### config.mk
export PLATFORM = ihp-sg13g2
export DESIGN_NAME = usb3_phy_tx_sched
export DESIGN_NICKNAME = d
export VERILOG_FILES = /design/src/rtl/usb3_phy_tx_sched.sv
export SDC_FILE = /design/constraint.sdc
export NUM_CORES = 1
export LEC_CHECK = 0
export ABC_AREA = 1
export BUFFER_PORTS_ARGS = -buffer_cell sg13g2_buf_2
export CAP_MARGIN = 10
export CORE_AREA = 30 30 111 114
export CTS_CLUSTER_SIZE = 7
export DETAILED_ROUTE_END_ITERATION = 7
export DIE_AREA = 0 0 141 144
export GPL_TIMING_DRIVEN = 0
export PLACE_DENSITY_LB_ADDON = 0.05
export SLEW_MARGIN = 20
export SYNTH_ARGS = -nofsm -noshare
export SYNTH_HDL_FRONTEND = slang
export SYNTH_SLANG_ARGS = --single-unit
### constraint.sdc
create_clock -name clk_phy -period 1.4 [get_ports clk_phy]
set_clock_uncertainty 0.2 [all_clocks]
set_input_delay 0.28 -clock clk_phy [delete_from_list [all_inputs] [get_ports clk_phy]]
set_output_delay 0.28 -clock clk_phy [all_outputs]
set_load 0.02 [all_outputs]
### src/rtl/usb3_phy_tx_sched.sv
// USB3 PHY transmit scheduler: shares one 10-bit symbol lane between LCMD, HP and DP
// with atomic packets, electrical-idle sequencing, DP starvation override and length policing.
module usb3_phy_tx_sched #(
  parameter int unsigned IDLE_DLY    = 16,
  parameter int unsigned EI_EXIT_CYC = 4,
  parameter int unsigned STARVE_LIM  = 8,
  parameter int unsigned MAX_PKT     = 1100
) (
  input  logic       clk_phy,
  input  logic       rst_phy,
  input  logic [9:0] lcmd_data,
  input  logic       lcmd_valid,
  input  logic       lcmd_last,
  output logic       lcmd_ready,
  input  logic [9:0] hp_data,
  input  logic       hp_valid,
  input  logic       hp_last,
  output logic       hp_ready,
  input  logic [9:0] dp_data,
  input  logic       dp_valid,
  input  logic       dp_last,
  output logic       dp_ready,
  output logic [9:0] tx_data,
  output logic       tx_valid,
  input  logic       tx_ready,
  output logic       tx_elec_idle,
  output logic [1:0] gnt_id,
  output logic       starve_evt,
  output logic       len_err
);

  localparam int unsigned IW = $clog2(IDLE_DLY + 1);
  localparam int unsigned WW = $clog2(EI_EXIT_CYC + 1);
  localparam int unsigned SW = $clog2(STARVE_LIM + 1);

  localparam logic [IW-1:0] IDLE_END   = IW'(IDLE_DLY - 1);
  localparam logic [WW-1:0] WAKE_END   = WW'(EI_EXIT_CYC - 1);
  localparam logic [SW-1:0] STARVE_MAX = SW'(STARVE_LIM);
  localparam logic [10:0]   LEN_END    = 11'(MAX_PKT - 1);

  typedef enum logic [1:0] {ST_EI, ST_WAKE, ST_IDLE, ST_XFER} state_t;
  typedef enum logic [1:0] {SRC_NONE, SRC_LCMD, SRC_HP, SRC_DP} src_t;

  state_t        state, state_nxt;
  src_t          owner, owner_nxt;
  logic [WW-1:0] wake_cnt, wake_nxt;
  logic [IW-1:0] idle_cnt, idle_nxt;
  logic [SW-1:0] starve_cnt, starve_nxt;
  logic [10:0]   len_cnt, len_nxt;

  logic       any_valid;
  logic       own_valid;
  logic       own_last;
  logic [9:0] own_data;

  assign any_valid = lcmd_valid | hp_valid | dp_valid;
  assign gnt_id    = owner;

  always_comb begin
    own_valid = 1'b0;
    own_last  = 1'b0;
    own_data  = '0;
    case (owner)
      SRC_LCMD: begin own_valid = lcmd_valid; own_last = lcmd_last; own_data = lcmd_data; end
      SRC_HP:   begin own_valid = hp_valid;   own_last = hp_last;   own_data = hp_data;   end
      SRC_DP:   begin own_valid = dp_valid;   own_last = dp_last;   own_data = dp_data;   end
      default:  ;
    endcase
  end

  always_comb begin
    state_nxt    = state;
    owner_nxt    = owner;
    wake_nxt     = wake_cnt;
    idle_nxt     = idle_cnt;
    starve_nxt   = starve_cnt;
    len_nxt      = len_cnt;
    tx_elec_idle = 1'b0;
    tx_valid     = 1'b0;
    tx_data      = '0;
    lcmd_ready   = 1'b0;
    hp_ready     = 1'b0;
    dp_ready     = 1'b0;
    starve_evt   = 1'b0;
    len_err      = 1'b0;

    case (state)
      ST_EI: begin
        tx_elec_idle = 1'b1;
        if (any_valid) begin
          state_nxt = ST_WAKE;
          wake_nxt  = '0;
        end
      end

      ST_WAKE: begin
        if (wake_cnt == WAKE_END) begin
          state_nxt = ST_IDLE;
          idle_nxt  = '0;
        end else begin
          wake_nxt = wake_cnt + 1'b1;
        end
      end

      ST_IDLE: begin
        // a request in the same cycle the idle timer expires takes precedence over EI entry
        if (any_valid) begin
          state_nxt = ST_XFER;
          idle_nxt  = '0;
          len_nxt   = '0;
          if (dp_valid && (starve_cnt >= STARVE_MAX)) begin
            owner_nxt  = SRC_DP;
            starve_evt = 1'b1;
          end else if (lcmd_valid) begin
            owner_nxt = SRC_LCMD;
          end else if (hp_valid) begin
            owner_nxt = SRC_HP;
          end else begin
            owner_nxt = SRC_DP;
          end
          if (owner_nxt == SRC_DP) begin
            starve_nxt = '0;
          end else if (dp_valid && (starve_cnt != STARVE_MAX)) begin
            starve_nxt = starve_cnt + 1'b1;
          end
        end else if (idle_cnt == IDLE_END) begin
          state_nxt = ST_EI;
        end else begin
          idle_nxt = idle_cnt + 1'b1;
        end
      end

      ST_XFER: begin
        tx_valid = own_valid;
        tx_data  = own_data;
        case (owner)
          SRC_LCMD: lcmd_ready = tx_ready;
          SRC_HP:   hp_ready   = tx_ready;
          SRC_DP:   dp_ready   = tx_ready;
          default:  ;
        endcase
        if (own_valid && tx_ready) begin
          if (own_last || (len_cnt == LEN_END)) begin
            len_err   = ~own_last;
            state_nxt = ST_IDLE;
            owner_nxt = SRC_NONE;
            idle_nxt  = '0;
          end else begin
            len_nxt = len_cnt + 1'b1;
          end
        end
      end

      default: state_nxt = ST_EI;
    endcase
  end

  always_ff @(posedge clk_phy or posedge rst_phy) begin
    if (rst_phy) begin
      state      <= ST_EI;
      owner      <= SRC_NONE;
      wake_cnt   <= '0;
      idle_cnt   <= '0;
      starve_cnt <= '0;
      len_cnt    <= '0;
    end else begin
      state      <= state_nxt;
      owner      <= owner_nxt;
      wake_cnt   <= wake_nxt;
      idle_cnt   <= idle_nxt;
      starve_cnt <= starve_nxt;
      len_cnt    <= len_nxt;
    end
  end

endmodule

==> flow_metrics.env, run 1 <==
export IMPL_synth_warnings=1
export IMPL_place_inst=312
export IMPL_drv_fanout=0
export IMPL_cts_buffers=5
export IMPL_final_layout_size_suffix_gt1_share_pct=38.0
export IMPL_slew_headroom_pct=90.8
export IMPL_cts_hold_buffers_added=0
export IMPL_min_path_type="reg2reg"
export IMPL_r2r_start="gnt_id[0]"
export IMPL_reg2regPathDepth=15
export IMPL_antenna_cells=0
export IMPL_arrival_ps=1070
export IMPL_yosysSeqAreaShare_pct=41.7
export IMPL_area_growth_pct=48.8
export IMPL_grt_pass1_vias=1969
export IMPL_synth_top_area_share_pct=41.7
export IMPL_worstMarginPinSlew_ps=231
export IMPL_nNetsFinal=416
export IMPL_antenna_found_initial=0
export IMPL_hold_start="wake_cnt[2]"
export IMPL_cts_tree="done"
export IMPL_setup_slack_ps=-146
export IMPL_initial_utilization_pct=47.3
export IMPL_critPathRequiredTime_ps=920
export IMPL_dp_hpwl_um=6140
export IMPL_wl_per_cell_um=23.2
export IMPL_fp_dieArea_mm2=0.0203
export IMPL_status="finished with violations"
export IMPL_hold_ws_ps=88.3
export IMPL_r2r_setup_slack_ps=-120
export IMPL_min_to="wake_cnt[2]"
export IMPL_placed_area_mm2=0.00377
export IMPL_max_cap_violations=0
export IMPL_finalHoldViolCount=0
export IMPL_design_area_mm2=0.00472
export IMPL_first_pass_iters=4
export IMPL_setup_tns_final_ps=-2110
export IMPL_grt_max_degree=9
export IMPL_clock_sinks=27
export IMPL_fin_util_pct=70.3
export IMPL_die_y_um=144
export IMPL_yosysTopAreaCell="dfrbpq_1"
export IMPL_htreeDepth=2
export IMPL_seqPwrFrac_pct=36.4
export IMPL_path_class="reg2out"
export IMPL_ant_nets=0
export IMPL_ir_drop_uv=6270
export IMPL_synth_area_per_cell_um2=13.0
export IMPL_violations="negative setup slack"
export IMPL_drtIter0Drc=102
export IMPL_slew_viol_final=0
export IMPL_synthFlopType="dfrbpq_1"
export IMPL_syn_nets=283
export IMPL_swShare_pct=33.8
export IMPL_io_pins=58
export IMPL_row_count=22
export IMPL_clkPwrFrac_pct=8.1
export IMPL_drc=0
export IMPL_path_clk_slew_ps=50
export IMPL_die_width_um=141
export IMPL_hold_path_depth=1
export IMPL_grtUsageTotal_pct=5.46
export IMPL_fin_cells=376
export IMPL_grt_overflow_total=0
export IMPL_synth_seq_cells=27
export IMPL_synth_area_leaders="dfrbpq_1 (42%), nand2_1 (10%), nor2_1 (8.0%)"
export IMPL_p_per_area_mw_per_mm2=783
export IMPL_cts_root_buf="buf_4"
export IMPL_yosysMostFrequentCell="nand2_1"
export IMPL_fmax_mhz=647
export IMPL_leakagePower_nw=164
export IMPL_syn_area_mm2=0.00317
export IMPL_rr_endpoint="gnt_id[0]"
export IMPL_period_minus_slack_ps=1550
export IMPL_clockBufferDepth=2
export IMPL_rsz0062_at_grt="yes"
export IMPL_worstSetupStartpointType="flip-flop"
export IMPL_critPathMaxFanout=5
export IMPL_internal_power_w=0.00244
export IMPL_min_period_over_period_pct=110
export IMPL_wirelength_um=8740
export IMPL_p_comb_share_pct=55.5
export IMPL_route_vias_total=2042
export IMPL_gp_congestion=0.592
export IMPL_end_kind="output pin"
export IMPL_port_buffers=57
export IMPL_taps=0
export IMPL_core_area_mm2=0.00671
export IMPL_grt_pass1_wl_um=12700
export IMPL_setup_viol_count_final=30
export IMPL_yosys_top_cells_count="nand2_1 (44), nor2_1 (35), inv_1 (30), dfrbpq_1 (27)"
export IMPL_viasPerCell=5.43
export IMPL_clk_latency_ps=190
export IMPL_syn_inst=244
export IMPL_yosysUniqueCellTypes=26
export IMPL_p_sw_w=0.00125
==> through the flow <==
stage          total power, W  worst slack, ps
6_report              0.00369             -146
3_3_place_gp          0.00248            -10.6
4_1_cts               0.00343            -91.3
3_5_place_dp          0.00253             -263
5_1_grt               0.00387             -220
2_1_floorplan         0.00211             50.9
==> metal layers <==
layer / up-vias / track usage, % / wire length, um
Metal4: 0 / 0.152 / 254
Metal2: 920 / 14.8 / 5050
Metal5: - / 0 / 0
Metal1: 1078 / - / -
Metal3: 44 / 7.61 / 3430
==> layout make-up <==
class                      count  area, um2
sequential                    27       1330
inverter                      33        198
fill                         314       1990
clock inverter                 1       5.44
clock buffer                   5       72.6
multi-input combinational    180       1730
timing repair buffer         126       1300
buffer                         4       79.8
==> how the worst max path moves through the flow <==
stage / startpoint / to / slack, ps / cells after the start
floorplan: gnt_id[0] / len_err / 50 / 6
detailed placement: gnt_id[0] / len_cnt[5] / -260 / 12
global placement: rst_phy / starve_cnt[2] / -10 / 2
CTS: gnt_id[1] / len_err / -90 / 9
global route: gnt_id[0] / len_err / -220 / 9
finish: gnt_id[0] / len_err / -150 / 9
==> logic make-up (layout without fill, tap and decap cells) <==
group | Yosys count | in the layout | synth area share, %
AO/OA/AOI/OAI | 50 | 50 | 15.8
XOR/XNOR | 4 | 4 | 1.83
AND/OR/NAND/NOR | 126 | 126 | 33.0
flip-flops | 27 | 27 | 41.7
buffers and inverters | 37 | 169 | 7.61
==> cell usage in the layout (no fill, tap or decap), types with 11 or more instances in the layout <==
cell type	n
dfrbpq_1	21
buf_2	62
buf_1	53
nand2_2	26
inv_1	28
nand2_1	26
nor2_2	11
nor2_1	28
o21ai_1	19
a21oi_1	16
==> registers in the layout (all words and copies together), names as in the netlist <==
register    cells
wake_cnt        3
len_cnt        11
idle_cnt        5
starve_cnt      4
gnt_id          2
state           2
==> worst max-delay path: stages (launching register included) <==
cell      delay (ps)
dfrbpq_2         210
buf_1             80
nor2_2            50
buf_8             80
inv_4             40
nor2b_2           30
nor3_2            90
inv_1             60
nor3_2            90
buf_2            120
==> power groups by stage <==
stage	clock network [W]	registers, W	logic, W
5_1_grt	0.000329	0.00135	0.00219
4_1_cts	0.000308	0.00134	0.00178
3_3_place_gp	0	0.00135	0.00113
2_1_floorplan	0	0.00135	0.000758
6_report	0.000300	0.00134	0.00205
3_5_place_dp	0	0.00135	0.00119
==> what timing repair did <==
action	in CTS	in global routing
setup buffers	49	20
gates resized for setup	56	27
pin swaps	22	23
gates cloned	0	0
endpoints found under the hold margin	0	0
endpoints found under the setup margin	32	35
(Power assumes the default switching activity.)
==> run 2, diff against run 1 <==
Clock period 1.4 ns to 1.65 ns, I/O delays scaled along.
==> run 2 against run 1 <==
  * The flow now finishes without violations
  * Clock power decreased by 17%
  * Die area unchanged
  * Via count decreased by 16%
  * Sequential cell count unchanged
  * Final cell count decreased by 15%
  * Combinational power decreased by 47%
  * Power decreased by 33%
  * Non-clock buffer count decreased by 56
  * Global-route usage decreased by 0.69 points
  * Sequential power decreased by 15%
  * First-iteration DRC count decreased by 26%
==> flow_metrics.env, run 2 (same netlist as run 1, synthesis figures left out) <==
export IMPL_status="finished clean"
export IMPL_worstSetupStartpointType="flip-flop"
export IMPL_gp_congestion=0.592
export IMPL_register_area_mm2=0.00133
export IMPL_grtUsageTotal_pct=4.77
export IMPL_die_width_um=141
export IMPL_cts_root_buf="buf_4"
export IMPL_viasPerCell=5.33
export IMPL_setup_viol_count_final=0
export IMPL_period_minus_slack_ps=1590
export IMPL_fp_dieArea_mm2=0.0203
export IMPL_fmax_mhz=630
export IMPL_largest_register_ffs=11
export IMPL_initial_utilization_pct=47.3
export IMPL_finalHoldViolCount=0
export IMPL_dp_hpwl_um=6140
export IMPL_io_pins=58
export IMPL_hold_path_depth=1
export IMPL_p_total_w=0.00246
export IMPL_slew_headroom_pct=91.0
export IMPL_worstMarginPinSlew_ps=226
export IMPL_drv_fanout=0
export IMPL_drtIter0Drc=75
export IMPL_grt_pass1_wl_um=11100
export IMPL_antenna_cells=0
export IMPL_setup_tns_final_ps=0
export IMPL_layout_commonest_cell="buf_2"
export IMPL_wl_per_cell_um=22.8
export IMPL_leakagePower_nw=194
export IMPL_largestRegisters="len_cnt x11, idle_cnt x5, starve_cnt x4"
export IMPL_row_count=22
export IMPL_max_cap_violations=0
export IMPL_final_layout_size_suffix_gt1_share_pct=30.6
export IMPL_final_cell_mix="buf_2 (62), nand2_1 (44), nor2_1 (34)"
export IMPL_ir_drop_uv=5630
export IMPL_die_y_um=144
export IMPL_min_period_over_period_pct=96.3
export IMPL_route_vias_total=1707
export IMPL_critPathMaxFanout=8
export IMPL_cts_hold_buffers_added=0
export IMPL_area_growth_pct=23.8
export IMPL_clk_latency_ps=190
export IMPL_p_per_area_mw_per_mm2=628
export IMPL_cts_tree="done"
export IMPL_regMostFlops="len_cnt"
export IMPL_path_class="reg2out"
export IMPL_end_kind="output pin"
export IMPL_arrival_ps=1060
export IMPL_slew_viol_final=0
export IMPL_clock_sinks=27
export IMPL_core_area_mm2=0.00671
export IMPL_ant_nets=0
export IMPL_nNetsFinal=360
export IMPL_htreeDepth=2
export IMPL_critPathRequiredTime_ps=1120
export IMPL_wirelength_um=7290
export IMPL_port_buffers=57
export IMPL_reg2regPathDepth=14
export IMPL_clockBufferDepth=2
export IMPL_cts_buffers=5
export IMPL_grt_overflow_total=0
export IMPL_taps=0
export IMPL_grt_pass1_vias=1752
export IMPL_grt_max_degree=9
export IMPL_drc=0
export IMPL_rsz0062_at_grt="yes"
export IMPL_nFillCells=382
export IMPL_path_clk_slew_ps=50
export IMPL_antenna_found_initial=0
export IMPL_first_pass_iters=4
export IMPL_min_path_type="reg2reg"
export IMPL_multi_input_comb_area_mm2=0.00162
## run 2: changes by cell type in the layout (fill, tap and decap cells not counted), moves of 3 or more
cell / change
buf_1: -46
buf_16: -4
nor2_1: +6
a21oi_2: -3
dfrbpq_2: -3
nand2_1: +18
buf_8: -7
nor2_2: -6
inv_1: +3
dfrbpq_1: +3
nand2_2: -18
a21oi_1: +3
## run 2: layout make-up
cell class | count | area share (%)
multi-input combinational | 180 | 41.2
sequential | 27 | 33.8
clock inverter | 1 | 0.139
clock buffer | 5 | 1.85
timing repair buffer | 70 | 16.8
buffer | 4 | 1.39
inverter | 33 | 4.81
## run 2: final timing paths
kind / start / endpoint / slack, ps
worst min register to register: wake_cnt[2] / wake_cnt[2] / 80
worst min-delay path: wake_cnt[2] / wake_cnt[2] / 80
max in group asynchronous: rst_phy / idle_cnt[3] / 370
worst max register to register: gnt_id[1] / len_cnt[3] / 140
min in group asynchronous: rst_phy / len_cnt[5] / 330
worst max-delay path: gnt_id[0] / len_err / 60
## run 2: timing repair
item | CTS | global route
endpoints found under the setup margin | 17 | 23
resized for setup | 9 | 9
pin swaps | 1 | 1
setup buffers | 1 | 1
cloned | 0 | 0
## run 2: routing by layer
layer	up-vias	track usage, %	wire [um]
Metal1	962	-	-
Metal2	728	12.5	4210
Metal3	17	7.11	3000
Metal4	0	0	75
Metal5	-	0	0
## run 2: critical path: stages, from the launching register on
cell	delay (ps)
dfrbpq_2	220
inv_2	40
nor2_2	100
buf_8	110
nand2_1	50
nand3_1	70
nand2_2	80
nor3_2	80
buf_2	130
## run 2: power by group
group          switching [W]  internal, W  total, W
sequential         0.0000680      0.00107   0.00114
clock               0.000136     0.000114  0.000250
combinational       0.000630     0.000448   0.00108
## run 2: through the flow
stage | hold WS [ps] | util [%] | worst slack [ps] | area [um2] | cells
after floorplan | 58.4 | - | 251 | 3170 | 244
after global placement | 69.9 | 55.0 | 189 | 3690 | 301
after detailed placement | 69.5 | 56.2 | -13.2 | 3770 | 312
after CTS | 84.8 | 57.8 | 2.84 | 3880 | 319
after global routing | 95.6 | 58.5 | -40.5 | 3920 | 320
final | 82.2 | 58.5 | 61.8 | 3920 | 320
